<file path="src/rtl/uart_tx.sv">
// ---------------------------------------------------------------------------
// uart_tx
// Serial transmitter for one byte per frame: start bit, eight data bits sent
// LSB first, an optional even-parity bit, then one stop bit. Each bit lasts
// CLKS_PER_BIT clock cycles.
//
// Parameters
//   CLKS_PER_BIT  clock cycles per serial bit period (2..65535)
//   PARITY_EN     1 inserts an even-parity bit after the data, 0 omits it
//
// Ports
//   clk       system clock; all state changes on its rising edge
//   rst       asynchronous active-high reset
//   tx_start  request to send tx_data; honoured only while idle
//   tx_data   byte to send; captured when the request is accepted
//   tx        serial line output, registered, idle high
//   tx_busy   high while a frame is in progress
//   tx_done   one-cycle pulse in the first idle cycle after the stop bit
// ---------------------------------------------------------------------------
module uart_tx #(
    parameter int CLKS_PER_BIT = 868,
    parameter int PARITY_EN    = 1
) (
    input  logic       clk,
    input  logic       rst,
    input  logic       tx_start,
    input  logic [7:0] tx_data,
    output logic       tx,
    output logic       tx_busy,
    output logic       tx_done
);

    // A one-bit counter is still needed when CLKS_PER_BIT is 2, where
    // $clog2 would otherwise give the correct width of 1 anyway; the guard
    // only protects against degenerate parameter values.
    localparam int CNT_W = (CLKS_PER_BIT > 1) ? $clog2(CLKS_PER_BIT) : 1;
    localparam logic [CNT_W-1:0] CNT_LAST = CNT_W'(CLKS_PER_BIT - 1);

    typedef enum logic [2:0] {
        IDLE,
        START,
        DATA,
        PARITY,
        STOP
    } state_t;

    state_t           state;
    state_t           state_next;
    logic [CNT_W-1:0] bit_cnt;
    logic [CNT_W-1:0] cnt_next;
    logic [2:0]       bit_idx;
    logic [2:0]       idx_next;
    logic [7:0]       shift_reg;
    logic [7:0]       shift_next;
    logic             parity_bit;
    logic             parity_next;
    logic             tx_next;
    logic             done_next;
    logic             bit_end;

    // End of the current bit period. The counter never wraps; it is cleared
    // on every bit-state transition instead.
    assign bit_end = (bit_cnt == CNT_LAST);

    // Busy is a pure decode of the state, so reset clears it immediately.
    assign tx_busy = (state != IDLE);

    // State and datapath registers. The line output and the done pulse are
    // registered so tx changes exactly on the edge that changes the state.
    always_ff @(posedge clk or posedge rst) begin
        if (rst) begin
            state      <= IDLE;
            bit_cnt    <= '0;
            bit_idx    <= '0;
            shift_reg  <= '0;
            parity_bit <= 1'b0;
            tx         <= 1'b1;
            tx_done    <= 1'b0;
        end else begin
            state      <= state_next;
            bit_cnt    <= cnt_next;
            bit_idx    <= idx_next;
            shift_reg  <= shift_next;
            parity_bit <= parity_next;
            tx         <= tx_next;
            tx_done    <= done_next;
        end
    end

    // Next-state and datapath logic. Parity is captured at acceptance
    // because the shift register is consumed while the data bits go out.
    // The line level is derived from the next state and next shift value,
    // which keeps the registered tx aligned with the registered state.
    always_comb begin
        state_next  = state;
        cnt_next    = bit_cnt;
        idx_next    = bit_idx;
        shift_next  = shift_reg;
        parity_next = parity_bit;
        done_next   = 1'b0;
        tx_next     = 1'b1;

        case (state)
            IDLE: begin
                if (tx_start) begin
                    shift_next  = tx_data;
                    parity_next = ^tx_data;
                    cnt_next    = '0;
                    idx_next    = '0;
                    state_next  = START;
                end
            end
            START: begin
                if (bit_end) begin
                    cnt_next   = '0;
                    state_next = DATA;
                end else begin
                    cnt_next = bit_cnt + CNT_W'(1);
                end
            end
            DATA: begin
                if (bit_end) begin
                    cnt_next   = '0;
                    shift_next = {1'b0, shift_reg[7:1]};
                    idx_next   = bit_idx + 3'd1;
                    if (bit_idx == 3'd7) begin
                        state_next = (PARITY_EN != 0) ? PARITY : STOP;
                    end
                end else begin
                    cnt_next = bit_cnt + CNT_W'(1);
                end
            end
            PARITY: begin
                if (bit_end) begin
                    cnt_next   = '0;
                    state_next = STOP;
                end else begin
                    cnt_next = bit_cnt + CNT_W'(1);
                end
            end
            STOP: begin
                if (bit_end) begin
                    cnt_next   = '0;
                    state_next = IDLE;
                    done_next  = 1'b1;
                end else begin
                    cnt_next = bit_cnt + CNT_W'(1);
                end
            end
            default: begin
                state_next = IDLE;
            end
        endcase

        case (state_next)
            IDLE:    tx_next = 1'b1;
            START:   tx_next = 1'b0;
            DATA:    tx_next = shift_next[0];
            PARITY:  tx_next = parity_next;
            STOP:    tx_next = 1'b1;
            default: tx_next = 1'b1;
        endcase
    end

endmodule

</file>
<file path="config.mk">
export PLATFORM = ihp-sg13g2
export DESIGN_NAME = uart_tx
export DESIGN_NICKNAME = d
export VERILOG_FILES = /design/src/rtl/uart_tx.sv
export SDC_FILE = /design/constraint.sdc
export NUM_CORES = 1
export LEC_CHECK = 0
export ABC_AREA = 1
export BUFFER_PORTS_ARGS = -buffer_cell sg13g2_buf_2
export CAP_MARGIN = 20
export CORE_UTILIZATION = 60
export DETAILED_ROUTE_END_ITERATION = 8
export GPL_TIMING_DRIVEN = 0
export PLACE_DENSITY = 0.85
export SLEW_MARGIN = 20
export SYNTH_ARGS = -nofsm -noshare
export SYNTH_HDL_FRONTEND = slang
export SYNTH_SLANG_ARGS = --single-unit
</file>
<file path="constraint.sdc">
create_clock -name clk -period 2.3 [get_ports clk]
set_clock_uncertainty 0.2 [all_clocks]
set_input_delay 0.46 -clock clk [delete_from_list [all_inputs] [get_ports clk]]
set_output_delay 0.46 -clock clk [all_outputs]
set_load 0.02 [all_outputs]
</file>
=== Yosys cells after proc, flatten, opt, wreduce, memory -nomap -nowiden ===
Index checks and enable logic that the tools add are counted.

* Memories: 0
* Output and inout bits: 3
* Register bits after elaboration: 27
* Bits in read-only memories: 0
* Bits in latches: 0
* Word-level logic and storage cells: 50
* Input port bits: 11
* Memory bits (writable): 0

* $mul: 0
* Reduce and logical (&&, ||, !) cells: 8
* Multiplexer cells: 21
* Bitwise operators: 0
* Shift operators: 0
* Add/sub/neg operators: 2
* Divide/modulo/power cells: 0
* $lt $le $gt $ge: 0
* Equal/unequal tests: 11

{| class="wikitable"
|+ Operators by type and width
! operator !! count
|-
| 2-to-1 mux 3 bit || 8
|-
| 2-to-1 mux 10 bit || 2
|-
| case mux 10 bit (2 select lines) || 1
|-
| 2-to-1 mux 8 bit || 2
|-
| case mux 8 bit (2 select lines) || 1
|-
| case mux 3 bit (5 select lines) || 1
|-
| equality test 3 x 2 -> 1 bit, second input constant || 4
|-
| adder 10 x 1 -> 10 bit, second input constant || 1
|-
| equality test 10 bit, second input constant || 1
|-
| parity 8 bit || 1
|-
| equality test 3 x 1 -> 1 bit, second input constant || 2
|-
| equality test 3 bit, second input constant || 2
|-
| case mux 3 bit (2 select lines) || 1
|-
| 2-to-1 mux 1 bit || 4
|-
| inequality test 2 bit, second input constant || 2
|-
| nonzero test 2 bit || 2
|-
| OR reduction 4 bit || 1
|-
| adder 3 x 1 -> 3 bit, second input constant || 1
|-
| logical NOT 3 bit || 1
|-
| case mux 1 bit (3 select lines) || 1
|-
| AND reduction 3 bit || 1
|-
| nonzero test 3 bit || 1
|-
| AND reduction 2 bit || 1
|}

=== Depth between registers and ports, before layout ===
Gate-level depths: netlist of run 1.

* Word-level depth: 6
* Gate-level depth with buffers: 9
* Mapped depth without buffers: 9

=== Least setup slack after synthesis of run 1 ===
Ideal clock, no wire load.

* Path type: input -> register
* Start point: in tx_start
* End point: reg bit_cnt[9]
* Setup slack: 929 ps
* Stages on the path: 8
* Data arrival time: 1051 ps
* Required time: 1980 ps
* Path through: inv_1 a21o_1 nand2_1 buf_1 inv_1 nor2_1 nand4_1 nand2_1

* Longest elaborated chain between the ends: 2

{| class="wikitable"
|+ Ends and longest elaborated chain
! item !! RTL line !! RTL
|-
| start, declared || 26 || <nowiki>input logic tx_start,</nowiki>
|-
| inequality test 2 bit (no line) || n/a ||
|-
| AND reduction 2 bit (no line) || n/a ||
|-
| end signal, assigned || 81 || <nowiki>bit_cnt <= cnt_next;</nowiki>
|-
| end, declared || 49 || <nowiki>logic [CNT_W-1:0] bit_cnt;</nowiki>
|}

Every way passes these cells.
A chain may end at the register's enable or synchronous reset.

=== Worst setup path in the final report of run 1 ===
* Start point: reg state[0]
* End point: reg shift_reg[4]

* Longest elaborated chain between the ends: 3
* Elaborated cells on any way between the ends: 7
* Classes of those cells: eq/ne (3); mux (1); reduce/logical (3)

{| class="wikitable"
|+ Ends and longest elaborated chain
! item !! RTL line !! RTL
|-
| start, declared || 47 || <nowiki>state_t state;</nowiki>
|-
| start signal, assigned || 80 || <nowiki>state <= state_next;</nowiki>
|-
| equality test 3 x 2 -> 1 bit / logical NOT 3 bit (equally long branches) || 103 || <nowiki>case (state)</nowiki>
|-
| inequality test 2 bit (no line) / nonzero test 2 bit (equally long branches) || n/a ||
|-
| AND reduction 3 bit (no line) || n/a ||
|-
| end signal, assigned || 83 || <nowiki>shift_reg <= shift_next;</nowiki>
|-
| end, declared || 53 || <nowiki>logic [7:0] shift_reg;</nowiki>
|}

Several ways; a longest one is shown, not always the timed one.

==> reports/qor.txt, run 1 <==
result of the run = completed
category of cells accounting for the largest share of critical-path delay = simple AND/OR/NAND/NOR gates
post-detailed-route DRC marker count = 0
post-synthesis compound-gate area fraction = 0.1196
maximum number of pins on one net before global-route repair = 9
combinational cell fraction of total power = 0.146
mux share of post-synthesis cell area = 0
clock latency of the later-clocked register in the worst-skew pair = 0.21 ns
syn_nets = 182
number of design-rule violations left by the first detailed-router iteration = 82
relative area change from synthesis to final layout = 8.286%
sum of internal, switching and leakage power = 0.001024 W
Die X-Extent = 100.3 um
Int Power = 0.0008095 W
wire length of the first global-routing pass = 7164 um
top achievable clock speed = 634.6 MHz
Setup Fix Bufs, Post-CTS = 0
Worst Hold Endpoint = shift_reg[7]
fraction of the cycle the final worst path needs = 0.6851
worst setup slack for register-to-register paths = 0.72 ns
Tapcell Cnt = 0
cell breakdown of the critical path = nor2_2, nand2b_1, nor2_1, buf_2, buf_1, nor2_2, inv_1, o21ai_1
CTS tree = built
most numerous cell on the critical path = sg13g2_nor2_2
launch point of the worst hold path = shift_reg[7]
routed len/inst = 21.31 um
max FFs per register = 10
Rows = 16
switching power = 0.0002144 W
critical path fanouts, max = 8
simple-gate share of the synthesized area = 0.2373
antenna violations before repair = 0
Overflow after GRT = 0
Worst Hold Depth = 2
count of antenna diodes in the layout = 0
filler instances = 176
total routing resource utilization after global routing = 0.06631
power density over cell area = 369.1 nW/um^2
die area = 10070 um^2
switching share of power = 0.2094
port buffer count = 13
endpoint of the worst-slack reg-to-reg timing path = shift_reg[4]
number of antenna-violating nets in the routed design = 0
sequential cell area fraction in the yosys report = 0.5163
register share of total power = 0.719
pins over their fanout limit = 0
most frequent cells in the layout = sg13g2_nand2_1 (28), sg13g2_inv_1 (27), sg13g2_dfrbpq_1 (27)
initial core utilization = 0.6537
Worst Hold Margin = 0.1051 ns
final setup vio count = 0
area share of the leading cell type in the synthesized netlist = 0.5163
number of nets in the layout = 208
Root Driver = sg13g2_buf_2
count of distinct cell types in the synthesized netlist = 25
Worst Reg2Reg Path Length in Cells = 8
synthesized area = 2562 um^2
largest area contributor in the netlist = sg13g2_dfrbpq_1
leakage power total = 87.73 nW
number of instances in the synthesized netlist = 171
area of the placeable core = 3919 um^2
count of pins on the block boundary = 14
final-layout setup total negative slack = 0 ns
shortest clock period the worst path allows after layout = 1.576 ns
worst hold path class = register to register
Reg-to-Reg Start = state[0]
part of the total power dissipated in the clock network = 0.135
Pre-Repair DR Iteration Count = 4
half-perimeter wire length after placement = 3242 um
library cell contributing the largest single delay on the critical path = sg13g2_dfrbpq_1
max-slew headroom at the worst pin = 0.8782
setup repair after global routing missed its margin = no
data required time of the critical path = 2.19 ns
clk slew on worst S/H paths = 0.07 ns
top post-synthesis cells by area = sg13g2_dfrbpq_1 (52%), sg13g2_nand2_1 (7.9%), sg13g2_inv_1 (5.5%)
nature of the critical path startpoint = register
hold-fix buffers at CTS = 0
syn_area_per_cell = 14.98 um^2
CTS resizes = 0
startpoint-to-endpoint class of the critical path = register to register
Synthesis Warnings = 1
floorplan die height = 100.3 um
final hold violations = 0
xor-xnor portion of the synthesized cell area = 0.05100
overall via count from detail_route = 1209
H-tree Lvls = 2
fraction of layout cells with a size suffix above 1 = 0.1582
CTS Buf Count = 5
Sinks on Clock Net = 27
main combinational cell family by area after synthesis = simple AND/OR/NAND/NOR gates
stage delay of the slowest cell on the critical path = 0.22 ns
Worst Path Arrival = 1.47 ns
Final Max Tran Viols = 0
post-layout utilization of the core = 0.7079
total length of routed wires = 4177 um
leading cell type in the layout, fill and taps excluded = sg13g2_nand2_1
Worst Setup End Kind = register
via count of the first global-routing pass = 1180
register bit count reported by yosys = 27
CP Buf/Inv Count = 3
via count normalized by instance count = 6.168
transition time at the pin with the least slew margin = 0.3053 ns
max-cap viol count = 0
Peak VDD IR = 2831 uV
GP Congestion = 0.4803
CTS max path bufs = 2
[synthesized netlist by cell type]
master            n
sg13g2_a21o_1     1
sg13g2_a21oi_1   12
sg13g2_a21oi_2    1
sg13g2_a221oi_1   1
sg13g2_a22oi_1    6
sg13g2_and2_1     1
sg13g2_and3_1     1
sg13g2_buf_1      1
sg13g2_buf_2      1
sg13g2_dfrbpq_1  27
sg13g2_inv_1     26
sg13g2_inv_2      5
sg13g2_nand2_1   28
sg13g2_nand2_2    1
sg13g2_nand2b_1   3
sg13g2_nand3_1    9
sg13g2_nand4_1    5
sg13g2_nor2_1    11
sg13g2_nor2_2     3
sg13g2_nor2b_1    2
sg13g2_nor3_1     5
sg13g2_nor3_2     2
sg13g2_o21ai_1   10
sg13g2_xnor2_1    6
sg13g2_xor2_1     3
[power groups by stage]
stage,combinational [W],clock [W],sequential [W]
floorplan,0.000111,0,0.000740
detailed placement,0.000145,0,0.000749
CTS,0.000146,0.000143,0.000736
finish,0.000149,0.000138,0.000737
global placement,0.000134,0,0.000746
global route,0.000167,0.000157,0.000741
[tightest hold or removal path: stages (launching register included)]
cell and delay (ns):
sg13g2_dfrbpq_1 0.20, sg13g2_nand2_1 0.04, sg13g2_o21ai_1 0.04
[area by class of cell]
class | instances | area [um^2] | area share
plain buffers | 2 | 16.33 | 0.005886
clock buffers | 5 | 45.36 | 0.01635
clock inverters | 1 | 5.443 | 0.001962
inverters | 31 | 177.8 | 0.06409
multi-input cells | 111 | 1045 | 0.3767
flip-flops and latches | 27 | 1323 | 0.4768
repair buffers | 19 | 161.5 | 0.05821
[logic make-up after synthesis]
logic type,count (synthesis)
DFF,27
xor gates and xnor gates,9
buffers and inverters,33
and+or+nand+nor,71
AOI/OAI and AO/OA,31
[worst max path at each step]
stage | startpoint | to | cells after the start
6_report | state[0] | shift_reg[4] | 8
2_1_floorplan | tx_start | bit_cnt[9] | 8
3_5_place_dp | rst | bit_cnt[9] | 5
3_3_place_gp | rst | bit_idx[0] | 2
5_1_grt | bit_cnt[5] | shift_reg[4] | 7
4_1_cts | state[0] | shift_reg[4] | 8
[stage by stage]
stage	std cells	setup WS, ns	instance area, um^2
6_report	196	0.7242	2774
5_1_grt	196	0.5511	2774
2_1_floorplan	171	0.9287	2562
4_1_cts	196	0.7400	2774
3_3_place_gp	184	0.7651	2680
3_5_place_dp	190	0.6555	2723
[routing by layer]
metal / global-route usage / vias up / wire length, um
Metal4: 0.002987 / 0 / 218
Metal1: - / 624 / -
Metal2: 0.1717 / 533 / 2178
Metal3: 0.09985 / 52 / 1780
Metal5: 0 / - / 0
(Power assumes the default switching activity.)
==> run 2, diff against run 1 <==
Settings changed: CORE_ASPECT_RATIO set to 0.9, CORE_UTILIZATION 60 to 58, PLACE_DENSITY 0.85 to 0.83.
Clock period 2.3 ns to 1.53 ns, I/O delays scaled along.
==> run 2 against run 1 <==
  * Power grew 58%
  * Count of clock-buffer cells in the layout unchanged
  * Worst hold slack worse by 0.0041 ns
  * Clock power grew 99%
  * Via count is 0.17% higher
  * Core utilization fell by 3.0 points
  * Cell area is 2.9% higher
  * Global-route usage fell by 0.23 points
  * Sequential cell count did not move
  * Critical path type unchanged
  * Highest routed layer unchanged
==> reports/qor.txt, run 2 (synthesis gave the netlist of run 1 again) <==
result of the run = completed
clock latency of the later-clocked register in the worst-skew pair = 0.20 ns
total length of routed wires = 4341 um
top achievable clock speed = 716.6 MHz
Peak VDD IR = 4745 uV
number of antenna-violating nets in the routed design = 0
relative area change from synthesis to final layout = 11.40%
floorplan die height = 98.05 um
Worst Setup End Kind = register
transition time at the pin with the least slew margin = 0.2380 ns
post-detailed-route DRC marker count = 0
power density over cell area = 565.7 nW/um^2
nature of the critical path startpoint = register
Routed Metal4 length = 225 um
most numerous cell on the critical path = sg13g2_nand2_1
shortest clock period the worst path allows after layout = 1.395 ns
filler instances = 207
number of nets in the layout = 213
port buffer count = 13
routed len/inst = 21.60 um
sum of internal, switching and leakage power = 0.001614 W
Pre-Repair DR Iteration Count = 4
wire length of the first global-routing pass = 7185 um
half-perimeter wire length after placement = 3301 um
number of design-rule violations left by the first detailed-router iteration = 72
total routing resource utilization after global routing = 0.06402
max-slew headroom at the worst pin = 0.9051
Overflow after GRT = 0
fraction of layout cells with a size suffix above 1 = 0.1692
maximum number of pins on one net before global-route repair = 9
data required time of the critical path = 1.41 ns
startpoint-to-endpoint class of the critical path = register to register
Post-Place Worst Slack = -0.05067 ns
leakage power total = 99.70 nW
Die X-Extent = 105.1 um
GP Congestion = 0.4957
Tapcell Cnt = 0
initial core utilization = 0.6086
Detail Route Metal3 WL = 1873 um
setup repair after global routing missed its margin = no
Worst Path Arrival = 1.28 ns
area of the placeable core = 4209 um^2
via count normalized by instance count = 6.025
CTS max path bufs = 2
die area = 10300 um^2
overall via count from detail_route = 1211
cell breakdown of the critical path = nor2_2, nand2_1, nand2_1, buf_1, buf_1, inv_1, nor2_1, nand4_1, nand2_1
count of pins on the block boundary = 14
max-cap viol count = 0
Rows = 16
library cell contributing the largest single delay on the critical path = sg13g2_dfrbpq_1
fraction of the cycle the final worst path needs = 0.9120
crit path setup slack, layout = 0.1346 ns
clk slew on worst S/H paths = 0.05 ns
Root Driver = sg13g2_buf_4
Final Max Tran Viols = 0
Sinks on Clock Net = 27
via count of the first global-routing pass = 1257
critical path fanouts, max = 8
final hold violations = 0
stage delay of the slowest cell on the critical path = 0.21 ns
max FFs per register = 10
antenna violations before repair = 0
sum of routed wire segments on Metal2 = 2243 um
worst hold path class = primary input to register
CTS Buf Count = 5
final setup vio count = 0
pins over their fanout limit = 0
category of cells accounting for the largest share of critical-path delay = simple AND/OR/NAND/NOR gates
leading cell type in the layout, fill and taps excluded = sg13g2_nand2_1
most frequent cells in the layout = sg13g2_nand2_1 (28), sg13g2_inv_1 (27), sg13g2_dfrbpq_1 (27)
CTS tree = built
uppermost signal routing layer after detailed routing = Metal4
H-tree Lvls = 2
CP Buf/Inv Count = 3
hold-fix buffers at CTS = 0
count of antenna diodes in the layout = 0
[run 2: cell count changes in the layout (fill, tap and decap cells not counted), sizes merged]
cell  before  now
buf       26   31
[run 2: where the power goes]
part / switching, W / internal [W]
combinational: 0.000133 / 0.0000911
sequential: 0.0000494 / 0.00107
clock: 0.000152 / 0.000123
[run 2: path summary, 6_finish.rpt]
kind                             from      endpoint  slack (ns)  depth (start not counted)
max reg2reg                  state[0]    bit_cnt[9]        0.13                          9
min in group asynchronous         rst       tx_done        0.32                          3
min reg2reg                bit_cnt[0]    bit_cnt[0]        0.11                          2
min                        tx_data[7]  shift_reg[7]        0.10                          3
max in group asynchronous         rst      state[0]        0.51                          4
max                          state[0]    bit_cnt[9]        0.13                          9
[run 2: layout make-up]
class | instances | area, um^2 | area share
inverter | 31 | 177.8 | 0.06230
clock inverter | 1 | 5.443 | 0.001907
sequential | 27 | 1323 | 0.4634
timing repair buffer | 24 | 206.8 | 0.07247
multi-input combinational | 111 | 1052 | 0.3687
buffer | 2 | 16.33 | 0.005722
clock buffer | 5 | 72.58 | 0.02543
[run 2: worst min-delay path: cells and delay by family]
family	cells	cell delay, ns
AOI/OAI and AO/OA	1	0.06
buffers and inverters	2	0.10
[run 2: timing repair]
item,CTS,global route
setup buffers,5,0
resized for setup,0,2
cloned,0,0
endpoints found under the setup margin,8,5
pin swaps,0,0
[run 2: metal layers]
| metal | vias to the layer above | global-route usage |
|---|---|---|
| Metal3 | 33 | 0.1016 |
| Metal1 | 635 | - |
| Metal2 | 543 | 0.1584 |
| Metal5 | - | 0 |
| Metal4 | 0 | 0.003852 |
[run 2: stage by stage]
step | setup TNS (ns) | instance area (um^2) | hold WS, ns | utilization | instances
after global placement | 0 | 2680 | 0.08212 | 0.6366 | 184
after floorplan | 0 | 2562 | 0.06819 | - | 171
after CTS | 0 | 2845 | 0.09429 | 0.6759 | 201
final | 0 | 2854 | 0.1010 | 0.6780 | 201
after detailed placement | -0.2307 | 2723 | 0.09083 | 0.6470 | 190
after global routing | 0 | 2854 | 0.08720 | 0.6780 | 201
==> run 3, diff against run 2 <==
Settings changed: ABC_AREA 1 to unset, PLACE_DENSITY 0.83 to 0.82.
==> run 3 against run 2 <==
  * Final cell count grew 7.5%
  * First-iteration DRC count is 76% higher
  * Clock power about the same
==> reports/qor.txt, run 3 <==
top achievable clock speed = 670.5 MHz
die area = 10740 um^2
count of distinct cell types in the synthesized netlist = 31
max-slew headroom at the worst pin = 0.9092
Root Driver = sg13g2_buf_4
endpoint of the worst-slack reg-to-reg timing path = tx
leakage power total = 92.82 nW
syn_area_per_cell = 15.78 um^2
Synthesis Warnings = 1
sequential cell area fraction in the yosys report = 0.4844
nature of the critical path startpoint = register
number of design-rule violations left by the first detailed-router iteration = 127
part of the total power dissipated in the clock network = 0.217
area of the placeable core = 4355 um^2
wire length of the first global-routing pass = 8308 um
pins over their fanout limit = 0
worst hold path class = primary input to register
register bit count reported by yosys = 27
overall via count from detail_route = 1444
post-detailed-route DRC marker count = 0
sum of internal, switching and leakage power = 0.001270 W
total routing resource utilization after global routing = 0.07147
area share of the leading cell type in the synthesized netlist = 0.4844
CTS tree = built
number of antenna-violating nets in the routed design = 0
antenna violations before repair = 0
clk slew on worst S/H paths = 0.05 ns
Worst Path Arrival = 1.37 ns
worst setup slack for register-to-register paths = 0.04 ns
startpoint-to-endpoint class of the critical path = register to register
filler instances = 194
Int Power = 0.001085 W
half-perimeter wire length after placement = 3780 um
count of antenna diodes in the layout = 0
Tapcell Cnt = 0
switching share of power = 0.1459
count of pins on the block boundary = 14
Final Max Tran Viols = 0
sum of routed wire segments on Metal2 = 2734 um
Worst Hold Endpoint = shift_reg[7]
power density over cell area = 401.2 nW/um^2
max FFs per register = 10
routed len/inst = 24.75 um
number of instances in the synthesized netlist = 173
GP Congestion = 0.4912
Pre-Repair DR Iteration Count = 4
combinational cell fraction of total power = 0.041
data required time of the critical path = 1.41 ns
final hold violations = 0
Reg-to-Reg Start = bit_cnt[8]
Overflow after GRT = 0
initial core utilization = 0.6271
register share of total power = 0.743
syn_nets = 184
clock latency of the later-clocked register in the worst-skew pair = 0.21 ns
Worst Setup End Kind = register
most frequent cell after synthesis = sg13g2_nand2_1
fraction of layout cells with a size suffix above 1 = 0.1991
Sinks on Clock Net = 27
critical path fanouts, max = 3
CTS Buf Count = 5
result of the run = completed
relative area change from synthesis to final layout = 15.95%
switching power = 0.0001853 W
max-cap viol count = 0
floorplan die height = 100.1 um
H-tree Lvls = 2
number of nets in the layout = 228
Worst Hold Depth = 3
Peak VDD IR = 5401 uV
number of placed instances, taps included = 196
final standard cell count with taps included and fillers excluded = 216
largest area contributor in the netlist = sg13g2_dfrbpq_1
port buffer count = 13
top cells by count, synth = sg13g2_nand2_1 (28), sg13g2_dfrbpq_1 (27), sg13g2_nor2_1 (14)
Worst Hold Margin = 0.08973 ns
leading cell type in the layout, fill and taps excluded = sg13g2_nand2_1
transition time at the pin with the least slew margin = 0.2277 ns
most frequently used flop master after synthesis = sg13g2_dfrbpq_1
launch point of the worst hold path = tx_data[7]
final setup vio count = 0
Worst Reg2Reg Path Length in Cells = 9
Rows = 16
total length of routed wires = 5345 um
synthesized area = 2731 um^2
maximum number of pins on one net before global-route repair = 9
via count normalized by instance count = 6.685
fraction of the cycle the final worst path needs = 0.9748
Routed Metal4 length = 486 um
top post-synthesis cells by area = sg13g2_dfrbpq_1 (48%), sg13g2_nand2_1 (7.4%), sg13g2_xnor2_1 (5.3%)
most frequent cells in the layout = sg13g2_nand2_1 (27), sg13g2_dfrbpq_1 (24), sg13g2_buf_1 (19)
shortest clock period the worst path allows after layout = 1.491 ns
CTS max path bufs = 2
via count of the first global-routing pass = 1387
Die X-Extent = 107.3 um
Detail Route Metal3 WL = 2121 um
==> run 3: cell types whose count changed in the layout (fill, tap and decap cells not counted), sizes merged, moves of 3 or more <==
cell | previous run | this run
inv | 32 | 11
and4 | 0 | 3
buf | 31 | 47
xnor2 | 6 | 10
nor2b | 2 | 5
a22oi | 6 | 9
o21ai | 10 | 13
==> run 3: final cells by class <==
| type | count | area, um^2 | share of cell area |
|---|---|---|---|
| flip-flops and latches | 27 | 1328 | 0.4195 |
| inverters | 10 | 56.25 | 0.01777 |
| clock inverters | 1 | 5.443 | 0.001719 |
| plain buffers | 5 | 68.95 | 0.02178 |
| multi-input cells | 131 | 1306 | 0.4126 |
| clock buffers | 5 | 72.58 | 0.02292 |
| repair buffers | 37 | 328.4 | 0.1037 |
==> run 3: per-stage QoR <==
step	TNS (ns)	utilization	cell area (um^2)	setup slack (ns)
after floorplan	0	-	2731	0.1317
after global placement	0	0.6542	2849	0.03650
after detailed placement	-0.7902	0.6708	2921	-0.1415
after CTS	0	0.6967	3034	0.01205
after global routing	-0.1076	0.7271	3166	-0.04212
final	0	0.7271	3166	0.03860
==> run 3: worst max path at each step <==
stage                           from    endpoint  slack (ns)  depth (start not counted)
after floorplan           bit_cnt[2]  bit_cnt[9]        0.13                          7
after global placement    bit_cnt[2]  bit_cnt[9]        0.04                          7
after detailed placement    state[0]  bit_idx[2]       -0.14                          9
after CTS                 bit_cnt[3]  bit_cnt[9]        0.01                          7
after global routing      bit_cnt[8]          tx       -0.04                          9
final                     bit_cnt[8]          tx        0.04                          9
==> run 3: what timing repair did <==
item,CTS,global route
setup buffers,2,12
gates resized for setup,7,10
setup endpoints to repair,15,13
hold buffers,0,0
cloned,0,0
pin swaps,2,12
==> run 3: power groups by stage <==
stage | Clock, W | Combinational (W) | Sequential, W
after floorplan | 0 | 0.0000301 | 0.000954
after global placement | 0 | 0.0000461 | 0.000955
after detailed placement | 0 | 0.0000512 | 0.000955
after CTS | 0.000276 | 0.0000517 | 0.000943
after global routing | 0.000302 | 0.0000559 | 0.000943
final | 0.000276 | 0.0000515 | 0.000943
==> run 3: cells by family (layout without fill, tap and decap cells) <==
group	Yosys count	after routing	share of synthesized area
AO/OA/AOI/OAI	35	35	0.1255
multiplexers	2	2	0.01329
AND/OR/NAND/NOR	82	82	0.2671
XOR/XNOR	12	12	0.06380
buffers and inverters	15	58	0.04585
flip-flops	27	27	0.4844
==> run 3: worst max-delay path, cell delays in order (launching register included) <==
cell and delay (ns):
sg13g2_dfrbpq_1 0.21, sg13g2_nor2b_2 0.13, sg13g2_nand4_1 0.21, sg13g2_buf_1 0.13, sg13g2_buf_1 0.07, sg13g2_buf_1 0.07
sg13g2_nor3_1 0.12, sg13g2_o21ai_1 0.09, sg13g2_nand4_1 0.07, sg13g2_o21ai_1 0.06
==> run 3: routing by layer <==
metal   up-vias  track usage  part of all wire
Metal1      703            -                 -
Metal2      648       0.1934              0.51
Metal3       91      0.09903              0.40
Metal4        2     0.006431             0.091
Metal5        -            0           0.00019
